[config.mk]
export PLATFORM = asap7
export DESIGN_NAME = bcd_countdown_timer
export DESIGN_NICKNAME = d
export VERILOG_FILES = /design/src/rtl/bcd_timer_pkg.sv /design/src/rtl/bcd_down_digit.sv /design/src/rtl/bcd_countdown_timer.sv
export SDC_FILE = /design/constraint.sdc
export NUM_CORES = 1
export LEC_CHECK = 0
export ABC_AREA = 1
export BUFFER_PORTS_ARGS = -buffer_cell BUFx3_ASAP7_75t_R
export CORE_ASPECT_RATIO = 1.4
export CORE_MARGIN = 1
export CORE_UTILIZATION = 45
export CORNER = WC
export DETAILED_ROUTE_END_ITERATION = 10
export PLACE_DENSITY = 0.69
export SETUP_SLACK_MARGIN = 10.0
export SYNTH_ARGS = -nofsm -noshare
export SYNTH_HDL_FRONTEND = slang
export SYNTH_SLANG_ARGS = --single-unit
[constraint.sdc]
# times in ps, capacitances in fF
create_clock -name clk -period 700 [get_ports clk]
set_input_delay 35 -clock clk [delete_from_list [all_inputs] [get_ports clk]]
set_output_delay 35 -clock clk [all_outputs]
set_load 2 [all_outputs]
[src/rtl/bcd_timer_pkg.sv]
// Shared types and helpers for the BCD countdown timer.
// Used by the digit cells and the timer top level.
package bcd_timer_pkg;

  typedef enum logic [1:0] {
    ST_IDLE  = 2'd0,
    ST_RUN   = 2'd1,
    ST_PAUSE = 2'd2,
    ST_DONE  = 2'd3
  } state_t;

  localparam int          BCD_W   = 4;
  localparam logic [3:0]  BCD_MAX = 4'd9;

  // Clamp an out-of-range nibble (10..15) to the largest decimal digit.
  function automatic logic [BCD_W-1:0] sanitize(input logic [BCD_W-1:0] n);
    return (n > BCD_MAX) ? BCD_MAX : n;
  endfunction

endpackage

[src/rtl/bcd_down_digit.sv]
// One decimal digit of a down-counting borrow chain.
// Wraps 0 -> 9 on decrement and requests a borrow from the next digit.
module bcd_down_digit
  import bcd_timer_pkg::*;
(
  input  logic             clk,
  input  logic             reset,
  input  logic             dec_in,
  input  logic             load,
  input  logic [BCD_W-1:0] load_digit,
  output logic [BCD_W-1:0] digit,
  output logic             borrow_out
);

  logic [BCD_W-1:0] r_digit;

  always_ff @(posedge clk or posedge reset) begin
    if (reset) begin
      r_digit <= '0;
    end else if (load) begin
      r_digit <= load_digit;
    end else if (dec_in) begin
      r_digit <= (r_digit == '0) ? BCD_MAX : r_digit - 1'b1;
    end
  end

  assign digit      = r_digit;
  assign borrow_out = dec_in && (r_digit == '0);

endmodule

[src/rtl/bcd_countdown_timer.sv]
// Multi-digit BCD countdown timer with IDLE/RUN/PAUSE/DONE control,
// expiry pulse and non-BCD preset flag.
module bcd_countdown_timer
  import bcd_timer_pkg::*;
#(
  parameter int DIGITS = 4
) (
  input  logic                    clk,
  input  logic                    reset,
  input  logic                    load,
  input  logic [BCD_W*DIGITS-1:0] load_value,
  input  logic                    start,
  input  logic                    stop,
  input  logic                    tick,
  output logic [BCD_W*DIGITS-1:0] count,
  output logic                    running,
  output logic                    done,
  output logic                    zero_pulse,
  output logic                    load_err
);

  localparam int W = BCD_W * DIGITS;

  state_t         r_state;
  state_t         w_state_next;
  logic           r_zero_pulse;
  logic           r_load_err;
  logic           w_zero_evt;
  logic           w_dec;
  logic           w_count_zero;
  logic           w_count_one;
  logic [DIGITS:0]  w_borrow;
  logic [DIGITS-1:0] w_bad;
  logic [W-1:0]   w_count;

  // A tick only counts in RUN and only when nothing of higher priority is present.
  assign w_dec       = (r_state == ST_RUN) && tick && !stop && !load;
  assign w_borrow[0] = w_dec;

  generate
    for (genvar gi = 0; gi < DIGITS; gi++) begin : g_digit
      assign w_bad[gi] = (load_value[gi*BCD_W +: BCD_W] > BCD_MAX);

      bcd_down_digit u_digit (
        .clk        (clk),
        .reset      (reset),
        .dec_in     (w_borrow[gi]),
        .load       (load),
        .load_digit (sanitize(load_value[gi*BCD_W +: BCD_W])),
        .digit      (w_count[gi*BCD_W +: BCD_W]),
        .borrow_out (w_borrow[gi+1])
      );
    end
  endgenerate

  // "Next value is 0" is equivalent to the present value being exactly 1.
  assign w_count_zero = (w_count == '0);
  assign w_count_one  = (w_count == W'(1));

  always_ff @(posedge clk or posedge reset) begin
    if (reset) begin
      r_state      <= ST_IDLE;
      r_zero_pulse <= 1'b0;
      r_load_err   <= 1'b0;
    end else begin
      r_state      <= w_state_next;
      r_zero_pulse <= w_zero_evt;
      r_load_err   <= load && (|w_bad);
    end
  end

  always_comb begin
    w_state_next = r_state;
    w_zero_evt   = 1'b0;
    if (load) begin
      w_state_next = ST_IDLE;
    end else begin
      case (r_state)
        ST_IDLE: begin
          if (!stop && start) begin
            if (w_count_zero) begin
              w_state_next = ST_DONE;
              w_zero_evt   = 1'b1;
            end else begin
              w_state_next = ST_RUN;
            end
          end
        end
        ST_RUN: begin
          if (stop) begin
            w_state_next = ST_PAUSE;
          end else if (tick && w_count_one) begin
            w_state_next = ST_DONE;
            w_zero_evt   = 1'b1;
          end
        end
        ST_PAUSE: begin
          if (!stop && start) begin
            w_state_next = ST_RUN;
          end
        end
        ST_DONE: begin
          w_state_next = ST_DONE;
        end
        default: begin
          w_state_next = ST_IDLE;
        end
      endcase
    end
  end

  assign count      = w_count;
  assign running    = (r_state == ST_RUN);
  assign done       = (r_state == ST_DONE);
  assign zero_pulse = r_zero_pulse;
  assign load_err   = r_load_err;

endmodule
=== Word level (Yosys, flattened, before mapping) ===
Cells that the tools add are included.

* Register bits: 20
* Word-level logic and storage cells: 74

* Order comparisons: 4
* Muxes and demuxes: 29
* Reductions and logical operators: 23
* Equality and inequality tests: 7
* Add/subtract/negate cells: 4

{| class="wikitable"
|+ Operator list
! cell !! number
|-
| $mux W4 || 16
|-
| $eq A16 B1 Y1 const B || 1
|-
| $gt A4 B4 Y1 const B || 4
|-
| $logic_not A16 Y1 || 1
|-
| $logic_not A4 Y1 || 4
|-
| $sub A4 B1 Y4 const B || 4
|-
| $mux W2 || 6
|-
| $logic_and A1 B1 Y1 || 9
|-
| $pmux W2 S4 || 1
|-
| $reduce_bool A2 Y1 || 4
|-
| $ne A3 B3 Y1 const B || 2
|-
| $mux W1 || 5
|-
| $eq A2 B2 Y1 const B || 2
|-
| $ne A4 B3 Y1 const B || 1
|-
| $reduce_or A4 Y1 || 1
|-
| $reduce_and A3 Y1 || 1
|-
| $eq A2 B1 Y1 const B || 1
|-
| $logic_not A1 Y1 || 2
|-
| $logic_not A2 Y1 || 1
|-
| $pmux W1 S2 || 1
|}

=== Depth between registers and ports, before layout ===
Gate-level depths: netlist of the first run.

* Depth after elaboration: 9
* Gate-level depth with buffers: 7
* Mapped depth without buffers: 7

=== Modules after synthesis ===
A second synthesis of the first run with hierarchy kept.

* Cell total of the unflattened synthesis: 231
* Area total of the unflattened synthesis: 27.279 sq um

{| class="wikitable"
|+ By module, submodules not included
! module !! area an instance (sq um) !! times used !! cells an instance
|-
| bcd_down_digit || 4.651 || 4 || 36
|-
| bcd_countdown_timer || 8.675 || 1 || 87
|}

=== Worst setup path after synthesis of the first run ===
OpenSTA, ideal clock, no wires.

* Path kind: register -> register
* From: register g_digit[1].u_digit.r_digit[0]
* To: register g_digit[3].u_digit.r_digit[2]
* Data required time: 663.0 ps
* Data arrival time: 315.2 ps
* Setup time: 37.0 ps
* Cell stages (with the launch flop): 7
* Clock period less this slack: 352.2 ps
* Path slack: 347.8 ps
* Path buffers: 0
* Path through: DFFASRHQNx1 -> NAND2x2 -> NOR2x1 -> AO21x2 -> NAND2x2 -> OAI21x1 -> OAI21x1

* Cells in the longest elaborated chain, start to end: 4

{| class="wikitable"
|+ RTL lines
! what !! RTL line !! source
|-
| start: declaration || bcd_down_digit.sv:15 || <nowiki>logic [BCD_W-1:0] r_digit;</nowiki>
|-
| start signal: assignment || bcd_down_digit.sv:21 || <nowiki>r_digit <= load_digit;</nowiki>
|-
| start signal: assignment || bcd_down_digit.sv:23 || <nowiki>r_digit <= (r_digit == '0) ? BCD_MAX : r_digit - 1'b1;</nowiki>
|-
| $logic_not A4 Y1 || bcd_down_digit.sv:28 || <nowiki>assign borrow_out = dec_in && (r_digit == '0);</nowiki>
|-
| $logic_and A1 B1 Y1 (2 in series) || bcd_down_digit.sv:28 ||
|-
| $reduce_bool A2 Y1 (no source line) || -- ||
|-
| end signal: assignment || bcd_down_digit.sv:21 ||
|-
| end signal: assignment || bcd_down_digit.sv:23 ||
|-
| end: declaration || bcd_down_digit.sv:15 ||
|}

Every way passes these cells.
A chain may end at the register's enable or synchronous reset.

=== Final worst setup path of the first run ===
Same ends and word-level chain as after synthesis.

==> impl_metrics.xml, run 1 <==
<?xml version="1.0" encoding="UTF-8"?>
<metrics>
  <group name="status">
    <metric name="run_status" unit="">complete, no violations</metric>
  </group>
  <group name="synth">
    <metric name="synth_xor_area_frac" unit="">0.03272</metric>
    <metric name="synth_comb_area_leader" unit="">simple AND/OR/NAND/NOR gates</metric>
    <metric name="basic_gate_share_of_the_synthesized_area_counting_and_or_nand_and_nor_cells" unit="">0.2814</metric>
    <metric name="synthesis.area" unit="µm²">24.51</metric>
    <metric name="number_of_distinct_library_cells_after_synthesis" unit="">30</metric>
    <metric name="synth-seq-cells" unit="">20</metric>
    <metric name="syn-mean-instance-area" unit="µm²">0.1213</metric>
    <metric name="synth_seq_area_share" unit="">0.3093</metric>
    <metric name="synthAdderAreaFrac" unit="">0</metric>
    <metric name="synth_compound_gate_area_share" unit="">0.2766</metric>
    <metric name="synthesis.instances" unit="">202</metric>
    <metric name="number_of_warnings_reported_in_the_yosys_synthesis_log" unit="">1</metric>
  </group>
  <group name="detailed_routing">
    <metric name="vias_per_cell" unit="">5.435</metric>
    <metric name="wl_per_cell" unit="µm">1.369</metric>
    <metric name="first_pass_iters" unit="">2</metric>
    <metric name="drc" unit="">0</metric>
    <metric name="route.antenna.remaining_nets" unit="">0</metric>
    <metric name="vias" unit="">1810</metric>
    <metric name="detail_route.wirelength" unit="µm">456</metric>
    <metric name="detail_route.iter0.violations" unit="">12</metric>
  </group>
  <group name="place">
    <metric name="gpl.final_weighted_congestion" unit="">0.5075</metric>
    <metric name="dp_slack" unit="ps">319.6</metric>
    <metric name="post-dp-hpwl" unit="µm">374.1</metric>
    <metric name="io_buffer_count" unit="">41</metric>
    <metric name="placed_cell_count" unit="">323</metric>
    <metric name="area_post_placement" unit="µm²">30.30</metric>
  </group>
  <group name="grt">
    <metric name="first_global_vias" unit="">1868</metric>
    <metric name="total_routing_usage_gr" unit="">0.06646</metric>
    <metric name="grt_overflow_total" unit="">0</metric>
    <metric name="grt_first_pass_wirelength" unit="µm">756</metric>
    <metric name="grt_max_degree" unit="">24</metric>
  </group>
  <group name="critical_path">
    <metric name="cpPeakStageDelay" unit="ps">135</metric>
    <metric name="cp_top_family" unit="">flip-flops</metric>
    <metric name="ws_path_type" unit="">reg -&gt; reg</metric>
    <metric name="worstPathMaxFanout" unit="">6</metric>
    <metric name="worstPathRequired" unit="ps">742</metric>
    <metric name="crit_path_end_kind" unit="">flip-flop</metric>
    <metric name="timing.critical_path.arrival" unit="ps">425</metric>
    <metric name="critPathBufInv" unit="">0</metric>
    <metric name="crit-reg2reg-capture" unit="">g_digit[3].u_digit.digit[2]</metric>
    <metric name="reg2regPathDepth" unit="">6</metric>
    <metric name="reg2reg_setup_slack" unit="ps">316</metric>
    <metric name="worstReg2RegStart" unit="">g_digit[1].u_digit.digit[0]</metric>
    <metric name="worst_setup_path_endpoint" unit="">g_digit[3].u_digit.digit[2]</metric>
    <metric name="worstSetupStartpointType" unit="">flip-flop</metric>
    <metric name="worst_path_max_delay_cell" unit="">DFFASRHQNx1_ASAP7_75t_R</metric>
    <metric name="critical_path.startpoint" unit="">g_digit[1].u_digit.digit[0]</metric>
    <metric name="path_depth" unit="">6</metric>
    <metric name="crit_path_cell_trace" unit="">NAND2x2 &gt; NOR2x1 &gt; AO21x2 &gt; NAND2x2 &gt; OAI21x1 &gt; OAI21x1</metric>
  </group>
  <group name="floorplanning">
    <metric name="floorplan.initialDensity" unit="">0.4568</metric>
    <metric name="floorplan.die.height" unit="µm">10.73</metric>
    <metric name="number_of_rows_created_at_floorplan" unit="">32</metric>
    <metric name="pin_count" unit="">42</metric>
    <metric name="die_outline_area" unit="µm²">88.40</metric>
    <metric name="core_area" unit="µm²">53.65</metric>
    <metric name="fp.dieW" unit="µm">8.237</metric>
  </group>
  <group name="cells_and_area">
    <metric name="final_common_cell" unit="">BUFx3_ASAP7_75t_R</metric>
    <metric name="final_layout_size_suffix_gt1_frac" unit="">0.3160</metric>
    <metric name="layout.cells.most_common_list" unit="">BUFx3_ASAP7_75t_R (41), INVx1_ASAP7_75t_R (36), NOR2x1_ASAP7_75t_R (22), DFFASRHQNx1_ASAP7_75t_R (20), TIEHIx1_ASAP7_75t_R (20)</metric>
    <metric name="filler_cell_count" unit="">343</metric>
    <metric name="postLayoutCoreUtil" unit="">0.5802</metric>
    <metric name="final_cells" unit="">333</metric>
    <metric name="layout-area-overhead-vs-synth" unit="%">27.01</metric>
    <metric name="antennaDiodeCount" unit="">0</metric>
    <metric name="nets" unit="">292</metric>
    <metric name="fin_area" unit="µm²">31.13</metric>
    <metric name="area.sequential" unit="µm²">7.582</metric>
    <metric name="multi_input_area" unit="µm²">14.48</metric>
  </group>
  <group name="pwr">
    <metric name="p_total" unit="mW">0.1170</metric>
    <metric name="power.density_cell_area" unit="nW/µm²">3759</metric>
    <metric name="static_leakage_power" unit="nW">295.9</metric>
    <metric name="ir_drop" unit="mV">0.7772</metric>
  </group>
  <group name="clock_network">
    <metric name="latest_clock_arrival_within_the_worst_skew_pair" unit="ps">69</metric>
    <metric name="clock_sink_count" unit="">20</metric>
    <metric name="htreeDepth" unit="">1</metric>
    <metric name="clockRootBuffer" unit="">BUFx2_ASAP7_75t_R</metric>
    <metric name="cts_buffer_depth" unit="">2</metric>
    <metric name="clkTransAtPathRegs" unit="ps">55</metric>
    <metric name="cts_buffers" unit="">3</metric>
    <metric name="post_cts_resize_count" unit="">0</metric>
    <metric name="tritoncts" unit="">done</metric>
  </group>
  <group name="sta">
    <metric name="relSlewSlack" unit="">0.5655</metric>
    <metric name="unrepaired_setup_endpoints_after_global_routing" unit="">false</metric>
    <metric name="timing.final.max_slew_violations" unit="">0</metric>
    <metric name="min_period" unit="ps">383.9</metric>
    <metric name="finClkSkew" unit="ps">6.362</metric>
    <metric name="totalNegativeSetupSlack" unit="ps">0</metric>
    <metric name="setup-violations-final" unit="">0</metric>
    <metric name="final_hold_viol_count" unit="">0</metric>
    <metric name="final_worst_path_period_share" unit="">0.5484</metric>
    <metric name="postLayoutSetupSlackWorst" unit="ps">316.1</metric>
    <metric name="timing_worst_slew_pin_value" unit="ps">139.0</metric>
    <metric name="timing.fmax" unit="GHz">2.605</metric>
    <metric name="fin_worst_hold_slack" unit="ps">3.581</metric>
  </group>
  <group name="worst_hold_path">
    <metric name="hold_path_class" unit="">in -&gt; reg</metric>
  </group>
  <group name="run">
    <metric name="reported_max_cap_violation_count" unit="">0</metric>
  </group>
</metrics>
## flip-flops by register name, indices dropped and copies added, names as in the netlist
name	count
r_state	2
g_digit.u_digit.digit	16
load_err	1
zero_pulse	1
## routing by layer
metal	wire length [µm]	track usage	share of wire	vias up
M1	-	-	-	759
M2	158	0.1240	0.35	952
M3	236	0.1519	0.52	76
M4	38	0.02123	0.083	23
M5	23	0.02426	0.050	0
M6	0	0	0	0
M7	0	0	0	-
## cells in the mapped netlist, drive strengths merged
library cell,instances,share of area
AND2,12,0.049
AO31,1,0.0095
XOR2,4,0.026
DFFASRHQN,20,0.31
AOI22,4,0.024
AOI211,1,0.0071
AND3,10,0.036
AO32,1,0.0048
AOI21,13,0.062
NAND3,3,0.020
OA21,6,0.025
TIEHI,1,0.0018
AO21,15,0.054
NAND2,20,0.079
INV,40,0.075
OR3,4,0.014
XNOR2,1,0.0065
BUF,4,0.023
NOR2,23,0.084
OAI21,19,0.090
## worst min-delay path, cell delays in order
cell	delay, ps
BUFx3_ASAP7_75t_R	21
NOR2x1_ASAP7_75t_R	18
AOI22x1_ASAP7_75t_R	17
AOI21x1_ASAP7_75t_R	15
## kinds of logic (layout without fill, tap and decap cells)
group                  after synthesis  in the layout
flip-flops                          20             20
XOR/XNOR                             5              5
AO/OA/AOI/OAI                       60             60
buffers and inverters               44             92
AND/OR/NAND/NOR                     72             72
other                                1             20
## layout make-up
class	instances	area share
Inverter	40	0.05902
Tie cell	20	0.02810
Sequential cell	20	0.2436
Clock buffer	4	0.01265
Multi-Input combinational cell	137	0.4651
Timing Repair Buffer	48	0.1316
Tap cell	64	0.05995
## report_power, final
part           internal [mW]  leakage [nW]  switching, mW
Clock                0.00721          6.13        0.00821
Combinational         0.0306           244         0.0337
Sequential            0.0301          46.1        0.00689
Total                 0.0679           296         0.0488
## how the worst min path moves through the flow
stage                         from                          end  slack (ps)  cells past startpoint
floorplan                     stop                   r_state[0]          36                      1
global placement              stop                   r_state[0]          60                      2
detailed placement            stop                   r_state[0]          61                      2
CTS                 load_value[11]  g_digit[2].u_digit.digit[1]           1                      4
global route        load_value[11]  g_digit[2].u_digit.digit[1]         0.6                      4
finish              load_value[11]  g_digit[2].u_digit.digit[1]           4                      4
## repair_timing
action	4_1_cts	5_1_grt
hold endpoints to repair	4	0
hold buffers	6	0
setup buffers	0	0
Power figures use the tool's default switching activity.
==> run 2: changes to the inputs <==
--- a/config.mk
+++ b/config.mk
@@ -12,7 +12,7 @@
 export CORE_UTILIZATION = 45
 export CORNER = WC
 export DETAILED_ROUTE_END_ITERATION = 10
-export PLACE_DENSITY = 0.69
+export PLACE_DENSITY = 0.72
 export SETUP_SLACK_MARGIN = 10.0
 export SYNTH_ARGS = -nofsm -noshare
 export SYNTH_HDL_FRONTEND = slang
==> constraint.sdc (replaced) <==
# times in ps, capacitances in fF
create_clock -name clk -period 350 [get_ports clk]
set_input_delay 17.5 -clock clk [delete_from_list [all_inputs] [get_ports clk]]
set_output_delay 17.5 -clock clk [all_outputs]
set_load 2 [all_outputs]
==> run 2 against run 1 <==
First-iteration DRC count is 42% higher; clock power is 110% higher; clock-buffer cell count stayed put; clock skew is 0.41 ps lower; power is 120% higher; core utilization is 6.8 points higher; hold slack worse by 0.092 ps; via count is 14% higher; sequential power is 87% higher; critical endpoint unchanged; largest cell class unchanged; largest power group unchanged.
==> impl_metrics.xml, run 2 (synthesized netlist as in run 1, its figures left out) <==
<?xml version="1.0" encoding="UTF-8"?>
<metrics>
  <group name="status">
    <metric name="run_status" unit="">complete, no violations</metric>
  </group>
  <group name="grt">
    <metric name="first_global_vias" unit="">1999</metric>
    <metric name="grt_first_pass_wirelength" unit="µm">836</metric>
    <metric name="grt_overflow_total" unit="">0</metric>
    <metric name="total_routing_usage_gr" unit="">0.07456</metric>
    <metric name="grt_max_degree" unit="">21</metric>
  </group>
  <group name="pwr">
    <metric name="power_share_of_the_combinational_group" unit="">0.605</metric>
    <metric name="power.density_cell_area" unit="nW/µm²">7329</metric>
    <metric name="ir_drop" unit="mV">1.565</metric>
    <metric name="seqPwrFrac" unit="">0.271</metric>
    <metric name="power.internal" unit="mW">0.1501</metric>
    <metric name="power.clock.fraction" unit="">0.124</metric>
    <metric name="switching_power" unit="mW">0.1044</metric>
    <metric name="static_leakage_power" unit="nW">350.1</metric>
    <metric name="swShare" unit="">0.4097</metric>
  </group>
  <group name="sta">
    <metric name="min_period" unit="ps">338.1</metric>
    <metric name="timing_worst_slew_pin_value" unit="ps">138.8</metric>
    <metric name="final_worst_path_period_share" unit="">0.9661</metric>
    <metric name="postLayoutSetupSlackWorst" unit="ps">11.85</metric>
    <metric name="unrepaired_setup_endpoints_after_global_routing" unit="">true</metric>
    <metric name="fin_worst_hold_slack" unit="ps">3.489</metric>
    <metric name="timing.final.max_slew_violations" unit="">0</metric>
    <metric name="final_hold_viol_count" unit="">0</metric>
    <metric name="setup-violations-final" unit="">0</metric>
    <metric name="finClkSkew" unit="ps">5.953</metric>
    <metric name="timing.fmax" unit="GHz">2.957</metric>
    <metric name="relSlewSlack" unit="">0.5662</metric>
  </group>
  <group name="place">
    <metric name="gpl.final_weighted_congestion" unit="">0.5101</metric>
    <metric name="post-dp-hpwl" unit="µm">400.9</metric>
    <metric name="dp_slack" unit="ps">13.53</metric>
    <metric name="io_buffer_count" unit="">41</metric>
  </group>
  <group name="cells_and_area">
    <metric name="layout.cells.most_common_list" unit="">BUFx2_ASAP7_75t_R (52), BUFx3_ASAP7_75t_R (46), INVx1_ASAP7_75t_R (34)</metric>
    <metric name="final_layout_size_suffix_gt1_frac" unit="">0.4304</metric>
    <metric name="layout-area-overhead-vs-synth" unit="%">41.88</metric>
    <metric name="antennaDiodeCount" unit="">0</metric>
    <metric name="final_common_cell" unit="">BUFx2_ASAP7_75t_R</metric>
    <metric name="nets" unit="">339</metric>
    <metric name="max_reg_flops" unit="">16</metric>
  </group>
  <group name="floorplanning">
    <metric name="floorplan.initialDensity" unit="">0.4568</metric>
    <metric name="pin_count" unit="">42</metric>
    <metric name="die_outline_area" unit="µm²">88.40</metric>
    <metric name="number_of_rows_created_at_floorplan" unit="">32</metric>
    <metric name="fp.dieW" unit="µm">8.237</metric>
    <metric name="floorplan.die.height" unit="µm">10.73</metric>
    <metric name="core_area" unit="µm²">53.65</metric>
  </group>
  <group name="clock_network">
    <metric name="clockRootBuffer" unit="">BUFx2_ASAP7_75t_R</metric>
    <metric name="clock_sink_count" unit="">20</metric>
    <metric name="clkTransAtPathRegs" unit="ps">56</metric>
    <metric name="cts_buffers" unit="">3</metric>
    <metric name="tritoncts" unit="">done</metric>
    <metric name="cts_buffer_depth" unit="">2</metric>
    <metric name="latest_clock_arrival_within_the_worst_skew_pair" unit="ps">71</metric>
    <metric name="htreeDepth" unit="">1</metric>
  </group>
  <group name="worst_hold_path">
    <metric name="hold_path_class" unit="">in -&gt; reg</metric>
  </group>
  <group name="critical_path">
    <metric name="worstSetupStartpointType" unit="">flip-flop</metric>
    <metric name="ws_path_type" unit="">reg -&gt; reg</metric>
    <metric name="crit_path_cell_trace" unit="">NAND2x1 &gt; NOR2x2 &gt; AO21x2 &gt; NAND2x2 &gt; OAI21x1 &gt; OAI21x1</metric>
    <metric name="timing.critical_path.arrival" unit="ps">383</metric>
    <metric name="crit_path_end_kind" unit="">flip-flop</metric>
    <metric name="crit_top_cell" unit="">OAI21x1_ASAP7_75t_R</metric>
    <metric name="cpPeakStageDelay" unit="ps">115</metric>
    <metric name="worstPathMaxFanout" unit="">6</metric>
    <metric name="worst_path_max_delay_cell" unit="">DFFASRHQNx1_ASAP7_75t_R</metric>
    <metric name="worstPathRequired" unit="ps">395</metric>
  </group>
  <group name="detailed_routing">
    <metric name="detail_route.wirelength" unit="µm">502</metric>
    <metric name="route.antenna.remaining_nets" unit="">0</metric>
    <metric name="drc" unit="">0</metric>
    <metric name="first_pass_iters" unit="">2</metric>
    <metric name="vias_per_cell" unit="">5.432</metric>
    <metric name="wl_per_cell" unit="µm">1.321</metric>
    <metric name="detail_route.iter0.violations" unit="">17</metric>
    <metric name="vias" unit="">2064</metric>
  </group>
  <group name="run">
    <metric name="reported_max_cap_violation_count" unit="">0</metric>
  </group>
</metrics>
run 2: cell type report:
type	instances	area [µm²]
Multi-Input combinational cell	137	14.59
Tie cell	20	0.8748
Tap cell	64	1.866
Clock buffer	4	0.3937
Fill cell	307	18.88
Inverter	40	1.866
Sequential cell	20	7.582
Timing Repair Buffer	95	7.596
run 2: power by group through the flow:
stage | Sequential [mW] | Combinational [mW] | Clock [mW]
4_1_cts | 0.0692 | 0.150 | 0.0318
2_1_floorplan | 0.0740 | 0.101 | 0
6_report | 0.0692 | 0.154 | 0.0316
5_1_grt | 0.0701 | 0.163 | 0.0337
3_5_place_dp | 0.0706 | 0.143 | 0
3_3_place_gp | 0.0703 | 0.143 | 0
run 2: what timing repair did:
action	in CTS	in global routing
pin swaps	3	13
hold buffers	26	1
hold endpoints to repair	36	1
gates cloned	0	0
resized for setup	0	3
setup endpoints to repair	2	10
setup buffers	2	6
run 2: final timing paths:
| kind | start | to | slack [ps] | cells past startpoint |
|---|---|---|---|---|
| worst max-delay path | g_digit[1].u_digit.digit[2] | g_digit[3].u_digit.digit[2] | 12 | 6 |
| worst min-delay path | tick | g_digit[0].u_digit.digit[3] | 3 | 4 |
| worst max register to register | g_digit[1].u_digit.digit[2] | g_digit[3].u_digit.digit[2] | 12 | 6 |
| worst min register to register | g_digit[2].u_digit.digit[2] | g_digit[2].u_digit.digit[2] | 110 | 2 |
| max in group asynchronous | reset | g_digit[0].u_digit.digit[2] | 293 | 4 |
| min in group asynchronous | reset | g_digit[2].u_digit.digit[0] | 16 | 4 |
run 2: layer usage:
metal / share of wire / wire length [µm] / GRT usage
M7: 0 / 0 / 0
M6: 0 / 0 / 0
M5: 0.040 / 20 / 0.02772
M4: 0.082 / 41 / 0.02075
M3: 0.54 / 270 / 0.1701
M2: 0.34 / 169 / 0.1421
run 2: per-stage QoR:
| step | cell area, µm² | instances | utilization | setup TNS, ps | power (mW) |
|---|---|---|---|---|---|
| detailed placement | 31.70 | 341 | 0.5908 | 0 | 0.2137 |
| finish | 34.77 | 380 | 0.6481 | 0 | 0.2548 |
| global placement | 31.70 | 341 | 0.5908 | 0 | 0.2130 |
| CTS | 34.13 | 373 | 0.6361 | 0 | 0.2506 |
| global route | 34.77 | 380 | 0.6481 | -1.478 | 0.2664 |
| floorplan | 25.41 | 221 | - | 0 | 0.1746 |
run 2: worst max-delay path: cells and delay by family, from the launching register on:
| family | cells | cell delay [ps] |
|---|---|---|
| flops | 1 | 115 |
| simple gates | 3 | 107 |
| compound gates | 3 | 88 |
==> run 3: changes to the inputs <==
--- a/config.mk
+++ b/config.mk
@@ -6,13 +6,14 @@
 export NUM_CORES = 1
 export LEC_CHECK = 0
 export ABC_AREA = 1
+export ABC_CLOCK_PERIOD_IN_PS = 350
 export BUFFER_PORTS_ARGS = -buffer_cell BUFx3_ASAP7_75t_R
 export CORE_ASPECT_RATIO = 1.4
 export CORE_MARGIN = 1
 export CORE_UTILIZATION = 45
 export CORNER = WC
 export DETAILED_ROUTE_END_ITERATION = 10
-export PLACE_DENSITY = 0.72
+export PLACE_DENSITY = 0.8
 export SETUP_SLACK_MARGIN = 10.0
 export SYNTH_ARGS = -nofsm -noshare
 export SYNTH_HDL_FRONTEND = slang
==> run 3 against run 2 <==
Setup slack better by 6.5 ps; cell area down 1.1%; non-clock buffer count shrank 2; via count about the same; clock power decreased by 29%; combinational power barely moved.
==> impl_metrics.xml, run 3 (synthesized netlist as in run 1, its figures left out) <==
<?xml version="1.0" encoding="UTF-8"?>
<metrics>
  <group name="cells_and_area">
    <metric name="layout.cells.most_common_list" unit="">BUFx2_ASAP7_75t_R (50), BUFx3_ASAP7_75t_R (46), INVx1_ASAP7_75t_R (35), NOR2x1_ASAP7_75t_R (21)</metric>
    <metric name="layout-area-overhead-vs-synth" unit="%">40.27</metric>
    <metric name="antennaDiodeCount" unit="">0</metric>
    <metric name="max_reg_flops" unit="">16</metric>
    <metric name="fin_area" unit="µm²">34.38</metric>
    <metric name="final_common_cell" unit="">BUFx2_ASAP7_75t_R</metric>
    <metric name="final_cells" unit="">377</metric>
    <metric name="final_layout_size_suffix_gt1_frac" unit="">0.4185</metric>
    <metric name="nets" unit="">337</metric>
  </group>
  <group name="clock_network">
    <metric name="clock_sink_count" unit="">20</metric>
    <metric name="htreeDepth" unit="">1</metric>
    <metric name="cts_buffer_depth" unit="">2</metric>
    <metric name="cts_buffers" unit="">3</metric>
    <metric name="clkTransAtPathRegs" unit="ps">52</metric>
    <metric name="clockRootBuffer" unit="">BUFx2_ASAP7_75t_R</metric>
    <metric name="tritoncts" unit="">done</metric>
    <metric name="latest_clock_arrival_within_the_worst_skew_pair" unit="ps">68</metric>
  </group>
  <group name="pwr">
    <metric name="p_total" unit="mW">0.2455</metric>
    <metric name="power.density_cell_area" unit="nW/µm²">7140</metric>
    <metric name="ir_drop" unit="mV">1.600</metric>
    <metric name="swShare" unit="">0.4186</metric>
    <metric name="seqPwrFrac" unit="">0.281</metric>
    <metric name="power_share_of_the_combinational_group" unit="">0.627</metric>
    <metric name="power.clock.fraction" unit="">0.091</metric>
    <metric name="static_leakage_power" unit="nW">342.9</metric>
    <metric name="switching_power" unit="mW">0.1027</metric>
    <metric name="power.internal" unit="mW">0.1424</metric>
  </group>
  <group name="grt">
    <metric name="grt_max_degree" unit="">21</metric>
    <metric name="first_global_vias" unit="">2010</metric>
    <metric name="grt_first_pass_wirelength" unit="µm">821</metric>
    <metric name="total_routing_usage_gr" unit="">0.07191</metric>
    <metric name="grt_overflow_total" unit="">0</metric>
  </group>
  <group name="detailed_routing">
    <metric name="route.m4.wl" unit="µm">38</metric>
    <metric name="detail_route.wirelength" unit="µm">493</metric>
    <metric name="vias_per_cell" unit="">5.477</metric>
    <metric name="drc" unit="">0</metric>
    <metric name="route.antenna.remaining_nets" unit="">0</metric>
    <metric name="route.m3.wl" unit="µm">272</metric>
    <metric name="m2Wirelength" unit="µm">160</metric>
    <metric name="vias" unit="">2065</metric>
    <metric name="first_pass_iters" unit="">2</metric>
    <metric name="detail_route.iter0.violations" unit="">15</metric>
    <metric name="wl_per_cell" unit="µm">1.308</metric>
  </group>
  <group name="critical_path">
    <metric name="crit_path_end_kind" unit="">flip-flop</metric>
    <metric name="cp_top_family" unit="">flip-flops</metric>
    <metric name="worstPathMaxFanout" unit="">8</metric>
    <metric name="cpPeakStageDelay" unit="ps">120</metric>
    <metric name="worstSetupStartpointType" unit="">flip-flop</metric>
    <metric name="crit_path_cell_trace" unit="">INVx4 &gt; NOR2x2 &gt; AO31x2 &gt; BUFx2 &gt; AOI21x1 &gt; AO21x1</metric>
    <metric name="critPathBufInv" unit="">2</metric>
    <metric name="worstPathRequired" unit="ps">393</metric>
    <metric name="ws_path_type" unit="">reg -&gt; reg</metric>
    <metric name="worst_path_max_delay_cell" unit="">DFFASRHQNx1_ASAP7_75t_R</metric>
    <metric name="timing.critical_path.arrival" unit="ps">374</metric>
    <metric name="reg2reg_setup_slack" unit="ps">18</metric>
  </group>
  <group name="status">
    <metric name="run_status" unit="">complete, no violations</metric>
  </group>
  <group name="floorplanning">
    <metric name="number_of_rows_created_at_floorplan" unit="">32</metric>
    <metric name="floorplan.die.height" unit="µm">10.73</metric>
    <metric name="floorplan.initialDensity" unit="">0.4568</metric>
    <metric name="pin_count" unit="">42</metric>
    <metric name="core_area" unit="µm²">53.65</metric>
    <metric name="fp.dieW" unit="µm">8.237</metric>
    <metric name="die_outline_area" unit="µm²">88.40</metric>
  </group>
  <group name="worst_hold_path">
    <metric name="hold_path_class" unit="">in -&gt; reg</metric>
  </group>
  <group name="place">
    <metric name="area_post_placement" unit="µm²">31.62</metric>
    <metric name="post-dp-hpwl" unit="µm">399.2</metric>
    <metric name="io_buffer_count" unit="">41</metric>
    <metric name="placed_cell_count" unit="">340</metric>
    <metric name="gpl.final_weighted_congestion" unit="">0.5187</metric>
  </group>
  <group name="run">
    <metric name="reported_max_cap_violation_count" unit="">0</metric>
  </group>
  <group name="sta">
    <metric name="relSlewSlack" unit="">0.1558</metric>
    <metric name="min_period" unit="ps">331.6</metric>
    <metric name="finClkSkew" unit="ps">6.142</metric>
    <metric name="final_hold_viol_count" unit="">0</metric>
    <metric name="timing.fmax" unit="GHz">3.016</metric>
    <metric name="totalNegativeSetupSlack" unit="ps">0</metric>
    <metric name="timing_worst_slew_pin_value" unit="ps">270.1</metric>
    <metric name="setup-violations-final" unit="">0</metric>
    <metric name="unrepaired_setup_endpoints_after_global_routing" unit="">true</metric>
    <metric name="timing.final.max_slew_violations" unit="">0</metric>
    <metric name="final_worst_path_period_share" unit="">0.9475</metric>
  </group>
</metrics>
run 3: cell count changes in the layout (fill, tap and decap cells not counted), sizes merged:
cell  before  now
BUF       99   96
run 3: stage by stage:
| stage | hold slack [ps] | utilization | setup slack [ps] |
|---|---|---|---|
| floorplan | 18.98 | - | 5.779 |
| global placement | 43.84 | 0.5894 | 17.66 |
| detailed placement | 43.18 | 0.5894 | 11.04 |
| CTS | 1.093 | 0.6307 | 12.04 |
| global route | 2.307 | 0.6408 | 8.196 |
| finish | 2.385 | 0.6408 | 18.39 |
run 3: worst reg2reg max path, stage delays in order, from the launching register on:
cell and delay (ps):
DFFASRHQNx1_ASAP7_75t_R 120, INVx4_ASAP7_75t_R 27, NOR2x2_ASAP7_75t_R 20, AO31x2_ASAP7_75t_R 48
BUFx2_ASAP7_75t_R 47, AOI21x1_ASAP7_75t_R 19, AO21x1_ASAP7_75t_R 26
run 3: final cells by class:
cell class / count / area, µm²
tap: 64 / 1.866
multi-input combinational: 137 / 14.54
clock buffer: 3 / 0.2187
sequential: 20 / 7.582
inverter: 40 / 1.852
tie: 20 / 0.8748
fill: 307 / 19.27
timing repair buffer: 93 / 7.450
run 3: per-layer routing:
metal  part of all wire  track usage
M6                    0            0
M2                 0.32       0.1297
M4                0.077      0.01651
M5                0.045      0.02673
M7                    0            0
M3                 0.55       0.1727
run 3: timing repair:
action                                 in CTS  in global routing
hold buffers                               22                  1
setup endpoints to repair                   9                 13
resized for setup                           0                  1
endpoints found under the hold margin      13                  1
cloned                                      0                  0
setup buffers                               5                  6
pin swaps                                   5                 10
run 3: path summary, 6_finish.rpt:
kind / startpoint / to / depth (start not counted)
max: r_state[1] / g_digit[1].u_digit.digit[0] / 6
min: load_value[4] / g_digit[1].u_digit.digit[0] / 4
max reg2reg: r_state[1] / g_digit[1].u_digit.digit[0] / 6
min reg2reg: g_digit[2].u_digit.digit[0] / g_digit[2].u_digit.digit[0] / 2
max in group asynchronous: reset / g_digit[0].u_digit.digit[0] / 2
min in group asynchronous: reset / g_digit[1].u_digit.digit[3] / 2
run 3: power by group through the flow:
stage,Combinational (mW),Sequential (mW),Clock (mW)
2_1_floorplan,0.101,0.0740,0
3_3_place_gp,0.142,0.0703,0
3_5_place_dp,0.142,0.0708,0
4_1_cts,0.151,0.0694,0.0229
5_1_grt,0.161,0.0699,0.0240
6_report,0.154,0.0691,0.0224
